### src/rtl/axi_reg_arbiter_if.sv
`default_nettype none
// ============================================================================
//  Module      : axi_reg_arbiter_if
//  Description : Bundle of every requester-side and downstream-side AXI
//                channel of the two-requester register arbiter, plus the
//                one-hot grant status outputs.
//                slave  modport : the arbiter's view (suffix _i = into the
//                                 arbiter, suffix _o = out of it).
//                master modport : the environment's view (requesters and
//                                 the downstream register slave combined).
//  Parameters  : ADDR_W address width, DATA_W data width (strobe DATA_W/8)
//  Revision    : 1.0 - initial release
// ============================================================================
interface axi_reg_arbiter_if #(
  parameter int ADDR_W = 32,
  parameter int DATA_W = 32
);
  // requester 0
  logic [ADDR_W-1:0]   s0_awaddr_i;
  logic                s0_awvalid_i;
  logic                s0_awready_o;
  logic [DATA_W-1:0]   s0_wdata_i;
  logic [DATA_W/8-1:0] s0_wstrb_i;
  logic                s0_wvalid_i;
  logic                s0_wready_o;
  logic [1:0]          s0_bresp_o;
  logic                s0_bvalid_o;
  logic                s0_bready_i;
  logic [ADDR_W-1:0]   s0_araddr_i;
  logic                s0_arvalid_i;
  logic                s0_arready_o;
  logic [DATA_W-1:0]   s0_rdata_o;
  logic                s0_rvalid_o;
  logic                s0_rready_i;
  // requester 1
  logic [ADDR_W-1:0]   s1_awaddr_i;
  logic                s1_awvalid_i;
  logic                s1_awready_o;
  logic [DATA_W-1:0]   s1_wdata_i;
  logic [DATA_W/8-1:0] s1_wstrb_i;
  logic                s1_wvalid_i;
  logic                s1_wready_o;
  logic [1:0]          s1_bresp_o;
  logic                s1_bvalid_o;
  logic                s1_bready_i;
  logic [ADDR_W-1:0]   s1_araddr_i;
  logic                s1_arvalid_i;
  logic                s1_arready_o;
  logic [DATA_W-1:0]   s1_rdata_o;
  logic                s1_rvalid_o;
  logic                s1_rready_i;
  // downstream register slave
  logic [3:0]          m_awid_o;
  logic [ADDR_W-1:0]   m_awaddr_o;
  logic                m_awvalid_o;
  logic                m_awready_i;
  logic [DATA_W-1:0]   m_wdata_o;
  logic [DATA_W/8-1:0] m_wstrb_o;
  logic                m_wlast_o;
  logic                m_wvalid_o;
  logic                m_wready_i;
  logic [1:0]          m_bresp_i;
  logic                m_bvalid_i;
  logic                m_bready_o;
  logic [3:0]          m_arid_o;
  logic [ADDR_W-1:0]   m_araddr_o;
  logic                m_arvalid_o;
  logic                m_arready_i;
  logic [DATA_W-1:0]   m_rdata_i;
  logic                m_rvalid_i;
  logic                m_rready_o;
  // status
  logic [1:0]          w_grant_o;
  logic [1:0]          r_grant_o;

  modport slave (
    input  s0_awaddr_i, s0_awvalid_i, s0_wdata_i, s0_wstrb_i, s0_wvalid_i,
           s0_bready_i, s0_araddr_i, s0_arvalid_i, s0_rready_i,
           s1_awaddr_i, s1_awvalid_i, s1_wdata_i, s1_wstrb_i, s1_wvalid_i,
           s1_bready_i, s1_araddr_i, s1_arvalid_i, s1_rready_i,
           m_awready_i, m_wready_i, m_bresp_i, m_bvalid_i,
           m_arready_i, m_rdata_i, m_rvalid_i,
    output s0_awready_o, s0_wready_o, s0_bresp_o, s0_bvalid_o,
           s0_arready_o, s0_rdata_o, s0_rvalid_o,
           s1_awready_o, s1_wready_o, s1_bresp_o, s1_bvalid_o,
           s1_arready_o, s1_rdata_o, s1_rvalid_o,
           m_awid_o, m_awaddr_o, m_awvalid_o, m_wdata_o, m_wstrb_o,
           m_wlast_o, m_wvalid_o, m_bready_o,
           m_arid_o, m_araddr_o, m_arvalid_o, m_rready_o,
           w_grant_o, r_grant_o
  );

  modport master (
    output s0_awaddr_i, s0_awvalid_i, s0_wdata_i, s0_wstrb_i, s0_wvalid_i,
           s0_bready_i, s0_araddr_i, s0_arvalid_i, s0_rready_i,
           s1_awaddr_i, s1_awvalid_i, s1_wdata_i, s1_wstrb_i, s1_wvalid_i,
           s1_bready_i, s1_araddr_i, s1_arvalid_i, s1_rready_i,
           m_awready_i, m_wready_i, m_bresp_i, m_bvalid_i,
           m_arready_i, m_rdata_i, m_rvalid_i,
    input  s0_awready_o, s0_wready_o, s0_bresp_o, s0_bvalid_o,
           s0_arready_o, s0_rdata_o, s0_rvalid_o,
           s1_awready_o, s1_wready_o, s1_bresp_o, s1_bvalid_o,
           s1_arready_o, s1_rdata_o, s1_rvalid_o,
           m_awid_o, m_awaddr_o, m_awvalid_o, m_wdata_o, m_wstrb_o,
           m_wlast_o, m_wvalid_o, m_bready_o,
           m_arid_o, m_araddr_o, m_arvalid_o, m_rready_o,
           w_grant_o, r_grant_o
  );
endinterface
`default_nettype wire

### src/rtl/axi_reg_arbiter.sv
`default_nettype none
// ============================================================================
//  Module      : axi_reg_arbiter
//  Description : Two-requester arbiter in front of the AXI register slave.
//                Write and read paths are arbitrated independently, one
//                outstanding transaction per path. Responses are routed
//                back by the registered grant, not by ID.
//  Ports       : clk    - clock
//                areset - asynchronous, active-low reset
//                bus    - axi_reg_arbiter_if.slave: requester channels
//                         s0_*/s1_*, downstream channels m_*, and the
//                         one-hot grant status w_grant_o / r_grant_o
//  Config      : AXI_ARB_FIXED_PRIO_EN - when defined, requester 0 wins every
//                tie (requester 1 may starve); default is round-robin.
//  Revision    : 1.0 - initial release
// ============================================================================
module axi_reg_arbiter #(
  parameter int ADDR_W = 32,
  parameter int DATA_W = 32
) (
  input  wire                 clk,
  input  wire                 areset,
  axi_reg_arbiter_if.slave    bus
);

  typedef enum logic [1:0] {W_IDLE = 2'd0, W_ADDR = 2'd1, W_RESP = 2'd2} wr_state_t;
  typedef enum logic [1:0] {R_IDLE = 2'd0, R_ADDR = 2'd1, R_DATA = 2'd2} rd_state_t;

  // --------------------------------------------------------------------------
  // State
  // --------------------------------------------------------------------------
  wr_state_t  r_wr_state, w_wr_state_nxt;
  logic [1:0] r_wr_grant, w_wr_grant_nxt;
  logic       r_aw_done,  w_aw_done_nxt;
  logic       r_w_done,   w_w_done_nxt;
  rd_state_t  r_rd_state, w_rd_state_nxt;
  logic [1:0] r_rd_grant, w_rd_grant_nxt;
`ifndef AXI_ARB_FIXED_PRIO_EN
  // 1 means requester 1 won the most recent arbitration on that path
  logic       r_wr_last,  w_wr_last_nxt;
  logic       r_rd_last,  w_rd_last_nxt;
`endif

  // --------------------------------------------------------------------------
  // Arbitration: one-hot pick among the requesters presenting an address
  // --------------------------------------------------------------------------
  logic       w_wr_pick0, w_rd_pick0;
  logic [1:0] w_wr_pick,  w_rd_pick;

`ifdef AXI_ARB_FIXED_PRIO_EN
  assign w_wr_pick0 = bus.s0_awvalid_i;
  assign w_rd_pick0 = bus.s0_arvalid_i;
`else
  // On a tie requester 0 wins only if requester 1 won last time
  assign w_wr_pick0 = bus.s0_awvalid_i & (~bus.s1_awvalid_i | r_wr_last);
  assign w_rd_pick0 = bus.s0_arvalid_i & (~bus.s1_arvalid_i | r_rd_last);
`endif
  assign w_wr_pick = {bus.s1_awvalid_i & ~w_wr_pick0, w_wr_pick0};
  assign w_rd_pick = {bus.s1_arvalid_i & ~w_rd_pick0, w_rd_pick0};

  // --------------------------------------------------------------------------
  // Granted-requester muxes (selected by grant bit 1)
  // --------------------------------------------------------------------------
  logic                w_wr_sel, w_rd_sel;
  logic [ADDR_W-1:0]   w_awaddr_sel, w_araddr_sel;
  logic [DATA_W-1:0]   w_wdata_sel;
  logic [DATA_W/8-1:0] w_wstrb_sel;
  logic                w_awvalid_sel, w_wvalid_sel, w_bready_sel;
  logic                w_arvalid_sel, w_rready_sel;

  assign w_wr_sel      = r_wr_grant[1];
  assign w_rd_sel      = r_rd_grant[1];
  assign w_awaddr_sel  = w_wr_sel ? bus.s1_awaddr_i  : bus.s0_awaddr_i;
  assign w_wdata_sel   = w_wr_sel ? bus.s1_wdata_i   : bus.s0_wdata_i;
  assign w_wstrb_sel   = w_wr_sel ? bus.s1_wstrb_i   : bus.s0_wstrb_i;
  assign w_awvalid_sel = w_wr_sel ? bus.s1_awvalid_i : bus.s0_awvalid_i;
  assign w_wvalid_sel  = w_wr_sel ? bus.s1_wvalid_i  : bus.s0_wvalid_i;
  assign w_bready_sel  = w_wr_sel ? bus.s1_bready_i  : bus.s0_bready_i;
  assign w_araddr_sel  = w_rd_sel ? bus.s1_araddr_i  : bus.s0_araddr_i;
  assign w_arvalid_sel = w_rd_sel ? bus.s1_arvalid_i : bus.s0_arvalid_i;
  assign w_rready_sel  = w_rd_sel ? bus.s1_rready_i  : bus.s0_rready_i;

  assign bus.m_wlast_o  = 1'b1;
  assign bus.s0_rdata_o = bus.m_rdata_i;
  assign bus.s1_rdata_o = bus.m_rdata_i;
  assign bus.w_grant_o  = r_wr_grant;
  assign bus.r_grant_o  = r_rd_grant;

  // --------------------------------------------------------------------------
  // State registers
  // --------------------------------------------------------------------------
  always_ff @(posedge clk or negedge areset) begin
    if (!areset) begin
      r_wr_state <= W_IDLE;
      r_wr_grant <= 2'b00;
      r_aw_done  <= 1'b0;
      r_w_done   <= 1'b0;
      r_rd_state <= R_IDLE;
      r_rd_grant <= 2'b00;
`ifndef AXI_ARB_FIXED_PRIO_EN
      r_wr_last  <= 1'b1;
      r_rd_last  <= 1'b1;
`endif
    end else begin
      r_wr_state <= w_wr_state_nxt;
      r_wr_grant <= w_wr_grant_nxt;
      r_aw_done  <= w_aw_done_nxt;
      r_w_done   <= w_w_done_nxt;
      r_rd_state <= w_rd_state_nxt;
      r_rd_grant <= w_rd_grant_nxt;
`ifndef AXI_ARB_FIXED_PRIO_EN
      r_wr_last  <= w_wr_last_nxt;
      r_rd_last  <= w_rd_last_nxt;
`endif
    end
  end

  // --------------------------------------------------------------------------
  // Write path: next state and outputs
  // --------------------------------------------------------------------------
  logic w_aw_fire, w_w_fire;

  always_comb begin
    w_wr_state_nxt   = r_wr_state;
    w_wr_grant_nxt   = r_wr_grant;
    w_aw_done_nxt    = r_aw_done;
    w_w_done_nxt     = r_w_done;
`ifndef AXI_ARB_FIXED_PRIO_EN
    w_wr_last_nxt    = r_wr_last;
`endif
    w_aw_fire        = 1'b0;
    w_w_fire         = 1'b0;
    bus.m_awid_o     = {3'b000, r_wr_grant[1]};
    bus.m_awaddr_o   = '0;
    bus.m_awvalid_o  = 1'b0;
    bus.m_wdata_o    = '0;
    bus.m_wstrb_o    = '0;
    bus.m_wvalid_o   = 1'b0;
    bus.m_bready_o   = 1'b0;
    bus.s0_awready_o = 1'b0;
    bus.s1_awready_o = 1'b0;
    bus.s0_wready_o  = 1'b0;
    bus.s1_wready_o  = 1'b0;
    bus.s0_bvalid_o  = 1'b0;
    bus.s1_bvalid_o  = 1'b0;
    bus.s0_bresp_o   = 2'b00;
    bus.s1_bresp_o   = 2'b00;

    case (r_wr_state)
      W_IDLE: begin
        if (|w_wr_pick) begin
          w_wr_grant_nxt = w_wr_pick;
`ifndef AXI_ARB_FIXED_PRIO_EN
          w_wr_last_nxt  = w_wr_pick[1];
`endif
          w_wr_state_nxt = W_ADDR;
        end
      end
      W_ADDR: begin
        // Each channel is forwarded only until its own handshake so that a
        // finished channel is not issued twice while the other one stalls.
        bus.m_awaddr_o   = w_awaddr_sel;
        bus.m_awvalid_o  = w_awvalid_sel & ~r_aw_done;
        bus.m_wdata_o    = w_wdata_sel;
        bus.m_wstrb_o    = w_wstrb_sel;
        bus.m_wvalid_o   = w_wvalid_sel & ~r_w_done;
        bus.s0_awready_o = ~w_wr_sel & ~r_aw_done & bus.m_awready_i;
        bus.s1_awready_o =  w_wr_sel & ~r_aw_done & bus.m_awready_i;
        bus.s0_wready_o  = ~w_wr_sel & ~r_w_done & bus.m_wready_i;
        bus.s1_wready_o  =  w_wr_sel & ~r_w_done & bus.m_wready_i;
        w_aw_fire = w_awvalid_sel & ~r_aw_done & bus.m_awready_i;
        w_w_fire  = w_wvalid_sel & ~r_w_done & bus.m_wready_i;
        if ((r_aw_done | w_aw_fire) && (r_w_done | w_w_fire)) begin
          w_aw_done_nxt  = 1'b0;
          w_w_done_nxt   = 1'b0;
          w_wr_state_nxt = W_RESP;
        end else begin
          w_aw_done_nxt  = r_aw_done | w_aw_fire;
          w_w_done_nxt   = r_w_done | w_w_fire;
        end
      end
      W_RESP: begin
        bus.m_bready_o  = w_bready_sel;
        bus.s0_bvalid_o = ~w_wr_sel & bus.m_bvalid_i;
        bus.s1_bvalid_o =  w_wr_sel & bus.m_bvalid_i;
        bus.s0_bresp_o  = w_wr_sel ? 2'b00 : bus.m_bresp_i;
        bus.s1_bresp_o  = w_wr_sel ? bus.m_bresp_i : 2'b00;
        if (bus.m_bvalid_i && w_bready_sel) begin
          w_wr_grant_nxt = 2'b00;
          w_wr_state_nxt = W_IDLE;
        end
      end
      default: begin
        w_wr_grant_nxt = 2'b00;
        w_wr_state_nxt = W_IDLE;
      end
    endcase
  end

  // --------------------------------------------------------------------------
  // Read path: next state and outputs
  // --------------------------------------------------------------------------
  always_comb begin
    w_rd_state_nxt   = r_rd_state;
    w_rd_grant_nxt   = r_rd_grant;
`ifndef AXI_ARB_FIXED_PRIO_EN
    w_rd_last_nxt    = r_rd_last;
`endif
    bus.m_arid_o     = {3'b000, r_rd_grant[1]};
    bus.m_araddr_o   = '0;
    bus.m_arvalid_o  = 1'b0;
    bus.m_rready_o   = 1'b0;
    bus.s0_arready_o = 1'b0;
    bus.s1_arready_o = 1'b0;
    bus.s0_rvalid_o  = 1'b0;
    bus.s1_rvalid_o  = 1'b0;

    case (r_rd_state)
      R_IDLE: begin
        if (|w_rd_pick) begin
          w_rd_grant_nxt = w_rd_pick;
`ifndef AXI_ARB_FIXED_PRIO_EN
          w_rd_last_nxt  = w_rd_pick[1];
`endif
          w_rd_state_nxt = R_ADDR;
        end
      end
      R_ADDR: begin
        bus.m_araddr_o   = w_araddr_sel;
        bus.m_arvalid_o  = w_arvalid_sel;
        bus.s0_arready_o = ~w_rd_sel & bus.m_arready_i;
        bus.s1_arready_o =  w_rd_sel & bus.m_arready_i;
        if (w_arvalid_sel && bus.m_arready_i) begin
          w_rd_state_nxt = R_DATA;
        end
      end
      R_DATA: begin
        bus.m_rready_o  = w_rready_sel;
        bus.s0_rvalid_o = ~w_rd_sel & bus.m_rvalid_i;
        bus.s1_rvalid_o =  w_rd_sel & bus.m_rvalid_i;
        if (bus.m_rvalid_i && w_rready_sel) begin
          w_rd_grant_nxt = 2'b00;
          w_rd_state_nxt = R_IDLE;
        end
      end
      default: begin
        w_rd_grant_nxt = 2'b00;
        w_rd_state_nxt = R_IDLE;
      end
    endcase
  end

endmodule
`default_nettype wire

### src/flat_wrapper.sv
// flat-port wrapper written by rule: the top's interface ports become plain ports
module axi_reg_arbiter_flat 
#(
  parameter int ADDR_W = 32,
  parameter int DATA_W = 32
)
  (clk, areset, bus_s0_awaddr_i, bus_s0_awvalid_i, bus_s0_wdata_i, bus_s0_wstrb_i, bus_s0_wvalid_i, bus_s0_bready_i, bus_s0_araddr_i, bus_s0_arvalid_i, bus_s0_rready_i, bus_s1_awaddr_i, bus_s1_awvalid_i, bus_s1_wdata_i, bus_s1_wstrb_i, bus_s1_wvalid_i, bus_s1_bready_i, bus_s1_araddr_i, bus_s1_arvalid_i, bus_s1_rready_i, bus_m_awready_i, bus_m_wready_i, bus_m_bresp_i, bus_m_bvalid_i, bus_m_arready_i, bus_m_rdata_i, bus_m_rvalid_i, bus_s0_awready_o, bus_s0_wready_o, bus_s0_bresp_o, bus_s0_bvalid_o, bus_s0_arready_o, bus_s0_rdata_o, bus_s0_rvalid_o, bus_s1_awready_o, bus_s1_wready_o, bus_s1_bresp_o, bus_s1_bvalid_o, bus_s1_arready_o, bus_s1_rdata_o, bus_s1_rvalid_o, bus_m_awid_o, bus_m_awaddr_o, bus_m_awvalid_o, bus_m_wdata_o, bus_m_wstrb_o, bus_m_wlast_o, bus_m_wvalid_o, bus_m_bready_o, bus_m_arid_o, bus_m_araddr_o, bus_m_arvalid_o, bus_m_rready_o, bus_w_grant_o, bus_r_grant_o);
  axi_reg_arbiter_if #(.ADDR_W(ADDR_W), .DATA_W(DATA_W)) bus_i ();
  input  wire clk;
  input  wire areset;
  input wire logic [$bits(bus_i.s0_awaddr_i)-1:0] bus_s0_awaddr_i;
  input wire logic [$bits(bus_i.s0_awvalid_i)-1:0] bus_s0_awvalid_i;
  input wire logic [$bits(bus_i.s0_wdata_i)-1:0] bus_s0_wdata_i;
  input wire logic [$bits(bus_i.s0_wstrb_i)-1:0] bus_s0_wstrb_i;
  input wire logic [$bits(bus_i.s0_wvalid_i)-1:0] bus_s0_wvalid_i;
  input wire logic [$bits(bus_i.s0_bready_i)-1:0] bus_s0_bready_i;
  input wire logic [$bits(bus_i.s0_araddr_i)-1:0] bus_s0_araddr_i;
  input wire logic [$bits(bus_i.s0_arvalid_i)-1:0] bus_s0_arvalid_i;
  input wire logic [$bits(bus_i.s0_rready_i)-1:0] bus_s0_rready_i;
  input wire logic [$bits(bus_i.s1_awaddr_i)-1:0] bus_s1_awaddr_i;
  input wire logic [$bits(bus_i.s1_awvalid_i)-1:0] bus_s1_awvalid_i;
  input wire logic [$bits(bus_i.s1_wdata_i)-1:0] bus_s1_wdata_i;
  input wire logic [$bits(bus_i.s1_wstrb_i)-1:0] bus_s1_wstrb_i;
  input wire logic [$bits(bus_i.s1_wvalid_i)-1:0] bus_s1_wvalid_i;
  input wire logic [$bits(bus_i.s1_bready_i)-1:0] bus_s1_bready_i;
  input wire logic [$bits(bus_i.s1_araddr_i)-1:0] bus_s1_araddr_i;
  input wire logic [$bits(bus_i.s1_arvalid_i)-1:0] bus_s1_arvalid_i;
  input wire logic [$bits(bus_i.s1_rready_i)-1:0] bus_s1_rready_i;
  input wire logic [$bits(bus_i.m_awready_i)-1:0] bus_m_awready_i;
  input wire logic [$bits(bus_i.m_wready_i)-1:0] bus_m_wready_i;
  input wire logic [$bits(bus_i.m_bresp_i)-1:0] bus_m_bresp_i;
  input wire logic [$bits(bus_i.m_bvalid_i)-1:0] bus_m_bvalid_i;
  input wire logic [$bits(bus_i.m_arready_i)-1:0] bus_m_arready_i;
  input wire logic [$bits(bus_i.m_rdata_i)-1:0] bus_m_rdata_i;
  input wire logic [$bits(bus_i.m_rvalid_i)-1:0] bus_m_rvalid_i;
  output wire logic [$bits(bus_i.s0_awready_o)-1:0] bus_s0_awready_o;
  output wire logic [$bits(bus_i.s0_wready_o)-1:0] bus_s0_wready_o;
  output wire logic [$bits(bus_i.s0_bresp_o)-1:0] bus_s0_bresp_o;
  output wire logic [$bits(bus_i.s0_bvalid_o)-1:0] bus_s0_bvalid_o;
  output wire logic [$bits(bus_i.s0_arready_o)-1:0] bus_s0_arready_o;
  output wire logic [$bits(bus_i.s0_rdata_o)-1:0] bus_s0_rdata_o;
  output wire logic [$bits(bus_i.s0_rvalid_o)-1:0] bus_s0_rvalid_o;
  output wire logic [$bits(bus_i.s1_awready_o)-1:0] bus_s1_awready_o;
  output wire logic [$bits(bus_i.s1_wready_o)-1:0] bus_s1_wready_o;
  output wire logic [$bits(bus_i.s1_bresp_o)-1:0] bus_s1_bresp_o;
  output wire logic [$bits(bus_i.s1_bvalid_o)-1:0] bus_s1_bvalid_o;
  output wire logic [$bits(bus_i.s1_arready_o)-1:0] bus_s1_arready_o;
  output wire logic [$bits(bus_i.s1_rdata_o)-1:0] bus_s1_rdata_o;
  output wire logic [$bits(bus_i.s1_rvalid_o)-1:0] bus_s1_rvalid_o;
  output wire logic [$bits(bus_i.m_awid_o)-1:0] bus_m_awid_o;
  output wire logic [$bits(bus_i.m_awaddr_o)-1:0] bus_m_awaddr_o;
  output wire logic [$bits(bus_i.m_awvalid_o)-1:0] bus_m_awvalid_o;
  output wire logic [$bits(bus_i.m_wdata_o)-1:0] bus_m_wdata_o;
  output wire logic [$bits(bus_i.m_wstrb_o)-1:0] bus_m_wstrb_o;
  output wire logic [$bits(bus_i.m_wlast_o)-1:0] bus_m_wlast_o;
  output wire logic [$bits(bus_i.m_wvalid_o)-1:0] bus_m_wvalid_o;
  output wire logic [$bits(bus_i.m_bready_o)-1:0] bus_m_bready_o;
  output wire logic [$bits(bus_i.m_arid_o)-1:0] bus_m_arid_o;
  output wire logic [$bits(bus_i.m_araddr_o)-1:0] bus_m_araddr_o;
  output wire logic [$bits(bus_i.m_arvalid_o)-1:0] bus_m_arvalid_o;
  output wire logic [$bits(bus_i.m_rready_o)-1:0] bus_m_rready_o;
  output wire logic [$bits(bus_i.w_grant_o)-1:0] bus_w_grant_o;
  output wire logic [$bits(bus_i.r_grant_o)-1:0] bus_r_grant_o;
  assign bus_i.s0_awaddr_i = bus_s0_awaddr_i;
  assign bus_i.s0_awvalid_i = bus_s0_awvalid_i;
  assign bus_i.s0_wdata_i = bus_s0_wdata_i;
  assign bus_i.s0_wstrb_i = bus_s0_wstrb_i;
  assign bus_i.s0_wvalid_i = bus_s0_wvalid_i;
  assign bus_i.s0_bready_i = bus_s0_bready_i;
  assign bus_i.s0_araddr_i = bus_s0_araddr_i;
  assign bus_i.s0_arvalid_i = bus_s0_arvalid_i;
  assign bus_i.s0_rready_i = bus_s0_rready_i;
  assign bus_i.s1_awaddr_i = bus_s1_awaddr_i;
  assign bus_i.s1_awvalid_i = bus_s1_awvalid_i;
  assign bus_i.s1_wdata_i = bus_s1_wdata_i;
  assign bus_i.s1_wstrb_i = bus_s1_wstrb_i;
  assign bus_i.s1_wvalid_i = bus_s1_wvalid_i;
  assign bus_i.s1_bready_i = bus_s1_bready_i;
  assign bus_i.s1_araddr_i = bus_s1_araddr_i;
  assign bus_i.s1_arvalid_i = bus_s1_arvalid_i;
  assign bus_i.s1_rready_i = bus_s1_rready_i;
  assign bus_i.m_awready_i = bus_m_awready_i;
  assign bus_i.m_wready_i = bus_m_wready_i;
  assign bus_i.m_bresp_i = bus_m_bresp_i;
  assign bus_i.m_bvalid_i = bus_m_bvalid_i;
  assign bus_i.m_arready_i = bus_m_arready_i;
  assign bus_i.m_rdata_i = bus_m_rdata_i;
  assign bus_i.m_rvalid_i = bus_m_rvalid_i;
  assign bus_s0_awready_o = bus_i.s0_awready_o;
  assign bus_s0_wready_o = bus_i.s0_wready_o;
  assign bus_s0_bresp_o = bus_i.s0_bresp_o;
  assign bus_s0_bvalid_o = bus_i.s0_bvalid_o;
  assign bus_s0_arready_o = bus_i.s0_arready_o;
  assign bus_s0_rdata_o = bus_i.s0_rdata_o;
  assign bus_s0_rvalid_o = bus_i.s0_rvalid_o;
  assign bus_s1_awready_o = bus_i.s1_awready_o;
  assign bus_s1_wready_o = bus_i.s1_wready_o;
  assign bus_s1_bresp_o = bus_i.s1_bresp_o;
  assign bus_s1_bvalid_o = bus_i.s1_bvalid_o;
  assign bus_s1_arready_o = bus_i.s1_arready_o;
  assign bus_s1_rdata_o = bus_i.s1_rdata_o;
  assign bus_s1_rvalid_o = bus_i.s1_rvalid_o;
  assign bus_m_awid_o = bus_i.m_awid_o;
  assign bus_m_awaddr_o = bus_i.m_awaddr_o;
  assign bus_m_awvalid_o = bus_i.m_awvalid_o;
  assign bus_m_wdata_o = bus_i.m_wdata_o;
  assign bus_m_wstrb_o = bus_i.m_wstrb_o;
  assign bus_m_wlast_o = bus_i.m_wlast_o;
  assign bus_m_wvalid_o = bus_i.m_wvalid_o;
  assign bus_m_bready_o = bus_i.m_bready_o;
  assign bus_m_arid_o = bus_i.m_arid_o;
  assign bus_m_araddr_o = bus_i.m_araddr_o;
  assign bus_m_arvalid_o = bus_i.m_arvalid_o;
  assign bus_m_rready_o = bus_i.m_rready_o;
  assign bus_w_grant_o = bus_i.w_grant_o;
  assign bus_r_grant_o = bus_i.r_grant_o;
  axi_reg_arbiter #(.ADDR_W(ADDR_W), .DATA_W(DATA_W)) u_core (.clk(clk), .areset(areset), .bus(bus_i));
endmodule
### config.mk
export PLATFORM = asap7
export DESIGN_NAME = axi_reg_arbiter_flat
export DESIGN_NICKNAME = d
export VERILOG_FILES = /design/src/rtl/axi_reg_arbiter_if.sv /design/src/rtl/axi_reg_arbiter.sv /design/src/flat_wrapper.sv
export SDC_FILE = /design/constraint.sdc
export NUM_CORES = 1
export LEC_CHECK = 0
export CELL_PAD_IN_SITES_DETAIL_PLACEMENT = 1
export CELL_PAD_IN_SITES_GLOBAL_PLACEMENT = 1
export CORE_AREA = 1 1 14.4 14.6
export CORNER = BC
export DETAILED_ROUTE_END_ITERATION = 7
export DIE_AREA = 0 0 15.4 15.6
export DONT_BUFFER_PORTS = 1
export PLACE_DENSITY = 0.67
export SETUP_SLACK_MARGIN = 20.0
export SKIP_CTS_REPAIR_TIMING = 1
export SLEW_MARGIN = 20
export SYNTH_ARGS = -nofsm -noshare
export SYNTH_HDL_FRONTEND = slang
export SYNTH_SLANG_ARGS = --single-unit
### constraint.sdc
# times in ps, capacitances in fF
create_clock -name clk -period 330 [get_ports clk]
set_input_delay 49.5 -clock clk [delete_from_list [all_inputs] [get_ports clk]]
set_output_delay 49.5 -clock clk [all_outputs]
set_load 2 [all_outputs]
==> summary.md, run 1 <==
The type of the most critical hold path is primary input to async pin. The number of antenna diodes in the final layout is 0. The tools report the number of placement rows as 50. The logs give 2 for the maximum count of clock buffers along a single path and 281 ps for the critical path required time.

In this run, CTS created clock tree buffers numbering 3. The floorplan step defined a die boundary enclosing 240.2 um^2. The congestion estimate from routability-driven global placement came to 0.6254.

Initial cell density of the core: 0.2631. In this run, distinct cell masters in the synthesized netlist total 28. The worst path arrival time is 244 ps. The max-slew violation count is 0. For the achievable clock frequency, the log shows 3.405 GHz.

Along the worst path, the maximum fanout reaches 76. The run finished with clean final reports. Clock latency reported for the late side of the worst-skew pair: 36 ps. Before CTS, the worst setup slack after placement is 105.6 ps.

TritonCTS built the clock tree. The final clock skew is 0.5772 ps, and the total overflow reported by the global router is 0. The gate count of the mapped netlist was 512. The post-synthesis sequential element count is 12. Most repeated cell in the gate-level netlist after synthesis: AND2x2_ASAP7_75t_R.

Dividing the detail-routed wire length by the instance count gives 3.025 um. Worst-case vdd ir drop: 3659 uV. Across the run, the number of max-cap violations was 0.

The run gives 180.1 um^2 as the area of the core. The most used flip-flop cell after synthesis is DFFASRHQNx1_ASAP7_75t_R. STA classifies the critical path startpoint as a flip-flop. For the pin with the worst max-slew slack, the measured transition is 192.5 ps.

The top-area cell type share of the netlist area was 0.3934. For the sum of negative setup slack, the log shows 0 ps. Endpoint class of the critical path: a primary output. The share of cells above drive strength 1 came out at 0.5571. For this design the static power due to leakage is 31.06 nW. Setup slack closes at 36.27 ps. The initial detailed-routing violation count is 113, and the number of top-level pins is 447.

The routed design has 1.600 mm of wire. Counting instances in the post-synthesis netlist gives the leading cell types as AND2x2_ASAP7_75t_R (213), AO21x1_ASAP7_75t_R (108), BUFx2_ASAP7_75t_R (95). The first-pass GRT wire length is 2.313 mm. The share of async-settable or async-resettable flops after synthesis works out to 1.000.

After clock tree synthesis, the clock-pin slew on the worst setup and hold paths is 13 ps. For this design, the sink count on the clock tree is 12. In this run the vertical extent of the chip is 15.60 um. Setup violations remaining at the end of the flow were counted as 0. The count of buffers inserted at the top-level ports was 0; the area growth from synthesis to layout was -7.755%. The pin count of the biggest net entering global routing was 77. Setup repair after global routing left no endpoint under its margin. Of all cell types, the one taking the most synthesized area is AND2x2_ASAP7_75t_R. Routed length on M2: 475 um.

The critical path is of the flip-flop to primary output type. The hold violation total from the final report was 0; the post-layout net count was 681. Summed over all nets, wire length on M4 after detailed routing comes to 358 um. The total power density per cell area was 30940 nW/um^2; the total via count after detailed routing was 3932. In the post-synthesis netlist, the biggest area contributors are AND2x2_ASAP7_75t_R (39%), AO21x1_ASAP7_75t_R (20%), BUFx2_ASAP7_75t_R (15%). The synthesized area divided by synthesized cell count was 0.09252 um^2.

The die is 15.40 um wide. Overall fraction of global-route tracks in use: 0.07512. The worst slew slack as a fraction of its limit was 0.3986; the synthesized area was 47.37 um^2. The sequential element share of the synthesized area is 0.09603, and the routed length on M3 is 588 um. Yosys warning count: 1. The detailed-router iteration count before antenna repair was 4; the number of global-route vias before repair was 3918.

For this run, design rule violations remaining after detail routing come to 0. The final worst-path cycle share was 0.8901; the HPWL reported at the end of detailed placement was 1.419 mm. Using the TritonRoute via totals, the vias-per-cell ratio works out to 7.433. For the finished layout, the period the worst path requires is 293.7 ps.

Once detail routing completed, the nets flagged for antenna violations numbered 0. For the H-tree depth reported by CTS, the log shows 1. The root cell of the clock tree was BUFx4_ASAP7_75t_R.
-- flip-flops by register name, indices dropped and copies added (netlist names) --
signal	cells
u_core.bus.r_grant_o	2
u_core.bus.w_grant_o	2
u_core.r_rd_state	2
u_core.r_wr_state	2
u_core.r_aw_done	1
u_core.r_rd_last	1
u_core.r_w_done	1
u_core.r_wr_last	1
-- metal layers --
metal	up-vias	global-route usage	share of wire
M7	-	0	0
M5	34	0.03901	0.11
M1	1397	-	-
M2	1830	0.1292	0.30
M3	477	0.1307	0.37
M6	0	0.004925	0.0050
M4	194	0.07294	0.22
-- kinds of logic after synthesis --
| family | synth area share |
|---|---|
| compound gates | 0.2555 |
| buf+inv | 0.1918 |
| other cells | 0.001847 |
| flops | 0.09603 |
| simple gates | 0.4549 |
-- critical path: stages (launching register included) --
cell                     delay (ps)
DFFASRHQNx1_ASAP7_75t_R          46
BUFx3_ASAP7_75t_R                31
AND2x2_ASAP7_75t_R               46
AO21x1_ASAP7_75t_R               17
AND2x2_ASAP7_75t_R               17
-- metrics by stage --
step	power, W	hold WS (ps)	cells	util	area, um^2
floorplan	0.001302	23.71	529	-	48.11
detailed placement	0.001303	26.91	524	0.2396	43.14
global route	0.001413	14.09	529	0.2427	43.70
CTS	0.001359	-12.14	528	0.2423	43.62
global placement	0.001285	26.73	524	0.2396	43.14
finish	0.001352	15.41	529	0.2427	43.70
-- cell usage in the layout (no fill, tap or decap), types with 2 or more instances in the layout --
cell / n
AND2x2_ASAP7_75t_R: 213
AO21x1_ASAP7_75t_R: 108
TIEHIx1_ASAP7_75t_R: 13
INVx1_ASAP7_75t_R: 12
DFFASRHQNx1_ASAP7_75t_R: 12
AND3x1_ASAP7_75t_R: 11
AND4x1_ASAP7_75t_R: 6
OA211x2_ASAP7_75t_R: 6
TIELOx1_ASAP7_75t_R: 6
AOI21x1_ASAP7_75t_R: 5
NAND2x1_ASAP7_75t_R: 4
BUFx3_ASAP7_75t_R: 4
INVx2_ASAP7_75t_R: 3
OAI21x1_ASAP7_75t_R: 3
OR2x2_ASAP7_75t_R: 3
AO221x1_ASAP7_75t_R: 3
BUFx4_ASAP7_75t_R: 3
AO32x1_ASAP7_75t_R: 2
OA21x2_ASAP7_75t_R: 2
-- final timing paths --
path | slack [ps] | cells after the start | startpoint | end
min in group clk | 16 | 1 | bus_s0_arvalid_i | u_core.bus.r_grant_o[0]$_DFFE_PN0P_
min reg2reg | 46 | 1 | u_core.r_wr_last$_DFFE_PN1P_ | u_core.r_wr_last$_DFFE_PN1P_
min | 15 | 1 | areset | u_core.bus.r_grant_o[0]$_DFFE_PN0P_
max | 36 | 4 | u_core.bus.w_grant_o[1]$_DFFE_PN0P_ | bus_m_bready_o
max reg2reg | 90 | 5 | u_core.bus.w_grant_o[1]$_DFFE_PN0P_ | u_core.r_aw_done$_DFFE_PN0P_
max in group asynchronous | 289 | 1 | areset | u_core.r_wr_last$_DFFE_PN1P_
-- power by group --
group | leakage (nW) | switching, W | internal [W]
logic | 29.3 | 0.000606 | 0.000562
clock network | 0.381 | 0.0000192 | 0.0000352
registers | 1.35 | 0.0000382 | 0.0000911
total | 31.1 | 0.000664 | 0.000688
-- cell type report --
class	count	area, um^2
flip-flops and latches	12	4.549
repair buffers	6	0.5686
inverters	15	0.6998
clock buffers	4	0.4811
well taps	100	2.916
multi-input cells	373	33.65
fillers	994	136.4
tie cells	19	0.8311
(Power assumes the default switching activity.)
==> run 2, diff against run 1 <==
--- a/config.mk
+++ b/config.mk
@@ -5,14 +5,15 @@
 export SDC_FILE = /design/constraint.sdc
 export NUM_CORES = 1
 export LEC_CHECK = 0
+export ABC_AREA = 1
 export CELL_PAD_IN_SITES_DETAIL_PLACEMENT = 1
 export CELL_PAD_IN_SITES_GLOBAL_PLACEMENT = 1
-export CORE_AREA = 1 1 14.4 14.6
+export CORE_AREA = 1 1 14.2 14.4
 export CORNER = BC
 export DETAILED_ROUTE_END_ITERATION = 7
-export DIE_AREA = 0 0 15.4 15.6
+export DIE_AREA = 0 0 15.2 15.4
 export DONT_BUFFER_PORTS = 1
-export PLACE_DENSITY = 0.67
+export PLACE_DENSITY = 0.64
 export SETUP_SLACK_MARGIN = 20.0
 export SKIP_CTS_REPAIR_TIMING = 1
 export SLEW_MARGIN = 20
==> run 2 against run 1 <==
Compared with the run above:
- first-iteration DRC count fell by 50%
- global-route usage fell by 0.49 points
- maximum frequency rose by 3.5%
- count of clock-buffer cells in the layout did not move
- critical endpoint unchanged
- largest power group unchanged
==> summary.md, run 2 <==
The area growth from synthesis to layout is -9.023%. The critical path is of the flip-flop to primary output type. The leakage component of the power is 21.25 nW. Final worst-path cycle share: 0.8603. After detailed routing, the M4 layer carries 355 um of wire.

By area the synthesized netlist is led by OA21x2_ASAP7_75t_R (48%), BUFx2_ASAP7_75t_R (16%), DFFASRHQNx1_ASAP7_75t_R (11%). For this run, the top clock speed supported by timing is 3.522 GHz. The repair_antennas step left the layout with diodes totalling 0. For this run, the post-layout net count is 602. The flow ran to the end, and the final reports show no timing, DRC or antenna violations. During I/O placement, the number of pins put on the boundary was 447. The sequential fraction of design power was 0.077; the combinational share of power was 0.884. In the final routing, the length of wire on M2 measures 418 um. The hold violation total from the final report was 0. Dividing the detail-routed wire length by the instance count gives 3.417 um. The library cell used most frequently in the layout, excluding fill and tap cells, is OA21x2_ASAP7_75t_R. The logs give 3561 for the number of global-route vias before repair and 892 for the count of filler cells inserted in the layout. In this run the core area contains 49 standard-cell rows. The logs give 0.039 for the portion of total power attributed to the clock network and 234 ps for the worst path arrival time. In the routed design, unresolved DRC markers number 0. Ranked by instance count, the synthesized netlist is headed by OA21x2_ASAP7_75t_R (203), BUFx2_ASAP7_75t_R (96), NAND2x1_ASAP7_75t_R (22), INVx1_ASAP7_75t_R (21). The logs give 81 for the pin count of the biggest net entering global routing and 1.531 mm for the total routed wirelength. Counting the buffers created by CTS gives 3. Detailed-router iteration count before antenna repair: 2. Setup slack on the critical path of the routed design comes to 46.09 ps. The biggest area contributor in the post-synthesis netlist is OA21x2_ASAP7_75t_R. Switching portion of total power: 0.4547. In this run, the number of DRC markers left after iteration 0 of detailed routing was 57.

In this run the critical register-to-register path is captured at u_core.bus.w_grant_o[1]$_DFFE_PN0P_. Setup repair after global routing left no endpoint under its margin. Along the worst path, the maximum fanout reaches 80. The worst register-to-register path begins at u_core.bus.w_grant_o[1]$_DFFE_PN0P_.

Max-slew violation count: 0. The most used flip-flop cell after synthesis is DFFASRHQNx1_ASAP7_75t_R. The run gives 0.2485 as the initial cell density of the core.

The tools report the root cell of the clock tree as BUFx4_ASAP7_75t_R. The Yosys warning count came out at 1. The worst hold path belongs to the class primary input to async pin. The final critical-path required period came out at 283.9 ps. Leaving out fill and tap cells, the most frequent cells in the layout are OA21x2_ASAP7_75t_R (203), NAND2x1_ASAP7_75t_R (22), INVx1_ASAP7_75t_R (21). The slowest cell on the critical path was AND2x2_ASAP7_75t_R. The total power density per cell area is 34770 nW/um^2, and the die boundary width is 15.20 um.

In this run the tool buffered the top-level ports with 0 buffer cells. The count of cells in the finished layout, fillers not included, comes to 448. In the final layout, flip-flops and latches occupy 4.549 um^2. The die covers 234.1 um^2. Counting along the longest clock path gives a buffer depth of 2. Setup violations remaining at the end of the flow were counted as 0. For the final routed database, the setup TNS stands at 0 ps. Synthesized area divided by synthesized cell count: 0.09987 um^2.

After technology mapping, the gate count stands at 432. The overall fraction of global-route tracks in use is 0.07018, and the longest individual stage delay on the worst path is 46 ps. The share of cells above drive strength 1 works out to 0.6371. The run gives 556 um as the routed length on M3.

For the total overflow reported by the global router, the log shows 0. The endpoint class of the critical path was a primary output. TritonCTS built the clock tree. The top-area cell type share of the netlist area was 0.4802; the antenna violation net count after detailed routing was 0. The tools report the clock latency reported for the late side of the worst-skew pair as 36 ps. In this run the register-to-register setup slack is 95 ps. The worst slew slack as a fraction of its limit came out at 0.4267. The die span in y is 15.40 um. Traced cell by cell, the critical path runs through BUFx3 > AND2x2 > OA21x2. The total via count after detailed routing is 3525.

Internal cell power: 0.0007442 W. The measured slew at the worst slew-check pin is 183.5 ps. The first global-routing pass estimated 2.112 mm of wire. The run gives 1 as the H-tree depth reported by CTS. The cell family contributing the most delay on the critical path is simple AND/OR/NAND/NOR gates. The sum of buffers and inverters on the critical path was 1; the area occupied by multi-input gates was 28.80 um^2. For the sequential element share of the synthesized area, the log shows 0.1054. For the fraction of the core area covered by cells at the end of the flow, the log shows 0.2261. Clock-pin slew was measured on the worst setup and hold paths at 12 ps. After detailed placement, the design holds a cell count of 443. The run gives 22 as the unique cell type count in the Yosys netlist. For the final clock skew, the log shows 1.114 ps. Before CTS, the worst setup slack after placement is 93.73 ps. After synthesis the netlist holds a flip-flop and latch count of 12. Clock tree synthesis found a total of 12 sinks. The critical path required time came out at 281 ps. At the end of routability-driven placement, the weighted congestion stood at 0.5848. Most repeated cell in the gate-level netlist after synthesis: OA21x2_ASAP7_75t_R. The tools report the area of the core as 173.6 um^2.

IR analysis of the VDD net gives a maximum drop of 3535 uV. The mapped netlist covers 43.14 um^2. The vias per cell works out to 7.868. For the switching power total, the log shows 0.0006207 W. The depth of the worst register-to-register path is 6. Max-cap violations in this run came to 0. Element type at the critical path start: a flip-flop. Hold is met by 15.70 ps.

The share of async-settable or async-resettable flops after synthesis was 1.000. After legalization and detailed placement, the total HPWL measured 1.359 mm.
[run 2: cell types whose count changed after synthesis, sizes merged, moves of 3 or more]
cell | before | now
OA211 | 6 | 0
OR2 | 3 | 0
NOR2 | 2 | 13
NAND2 | 4 | 23
AO221 | 3 | 0
OA21 | 2 | 203
AO21 | 108 | 1
INV | 15 | 25
AND2 | 214 | 4
OAI21 | 3 | 13
[run 2: power by group through the flow]
stage | logic (W) | clock network [W] | registers [W]
finish | 0.00121 | 0.0000535 | 0.000104
global route | 0.00126 | 0.0000566 | 0.000106
CTS | 0.00121 | 0.0000544 | 0.000104
detailed placement | 0.00121 | 0 | 0.000105
global placement | 0.00119 | 0 | 0.000105
floorplan | 0.00119 | 0 | 0.000103
[run 2: per-layer routing]
layer | part of all wire | global-route usage | vias up
M3 | 0.36 | 0.1186 | 419
M7 | 0 | 0 | -
M1 | - | - | 1225
M5 | 0.12 | 0.04567 | 49
M2 | 0.27 | 0.1118 | 1660
M4 | 0.23 | 0.07058 | 170
M6 | 0.012 | 0.01073 | 2
[run 2: cell families after synthesis]
family,after synthesis,synth area share
AOI/OAI and AO/OA,225,0.5417
buffers and inverters,134,0.2251
and+or+nand+nor,59,0.1257
DFF,12,0.1054
other,2,0.002028
[run 2: worst max path at each step]
stage / slack [ps] / end / startpoint / cells past startpoint
final: 46 / bus_m_bready_o / u_core.bus.w_grant_o[1]$_DFFE_PN0P_ / 3
after global placement: 97 / bus_m_wdata_o[30] / u_core.r_wr_state[0]$_DFFE_PN0P_ / 6
after CTS: 54 / bus_m_wdata_o[30] / u_core.r_wr_state[0]$_DFFE_PN0P_ / 6
after floorplan: 140 / bus_m_wdata_o[30] / u_core.r_wr_state[0]$_DFFE_PN0P_ / 7
after detailed placement: 94 / bus_m_wdata_o[30] / u_core.r_wr_state[0]$_DFFE_PN0P_ / 6
after global routing: 38 / bus_m_bready_o / u_core.bus.w_grant_o[1]$_DFFE_PN0P_ / 3
[run 2: stage by stage]
step / area, um^2 / power, W
floorplan: 43.89 / 0.001292
global placement: 38.70 / 0.001299
detailed placement: 38.70 / 0.001316
CTS: 39.18 / 0.001372
global route: 39.25 / 0.001422
finish: 39.25 / 0.001365
[run 2: cell type report]
cell class / instances / area share
flip-flops and latches: 12 / 0.1159
well taps: 98 / 0.07281
repair buffers: 6 / 0.01449
tie cells: 19 / 0.02117
inverters: 25 / 0.02972
multi-input cells: 284 / 0.7337
clock buffers: 4 / 0.01226
[run 2: worst reg2reg max path: stages, from the launching register on]
cell and delay (ps):
DFFASRHQNx1_ASAP7_75t_R 45, BUFx3_ASAP7_75t_R 43, NAND2x1_ASAP7_75t_R 81, AOI21x1_ASAP7_75t_R 16
OAI21x1_ASAP7_75t_R 13, NOR2x1_ASAP7_75t_R 13, OAI21x1_ASAP7_75t_R 11
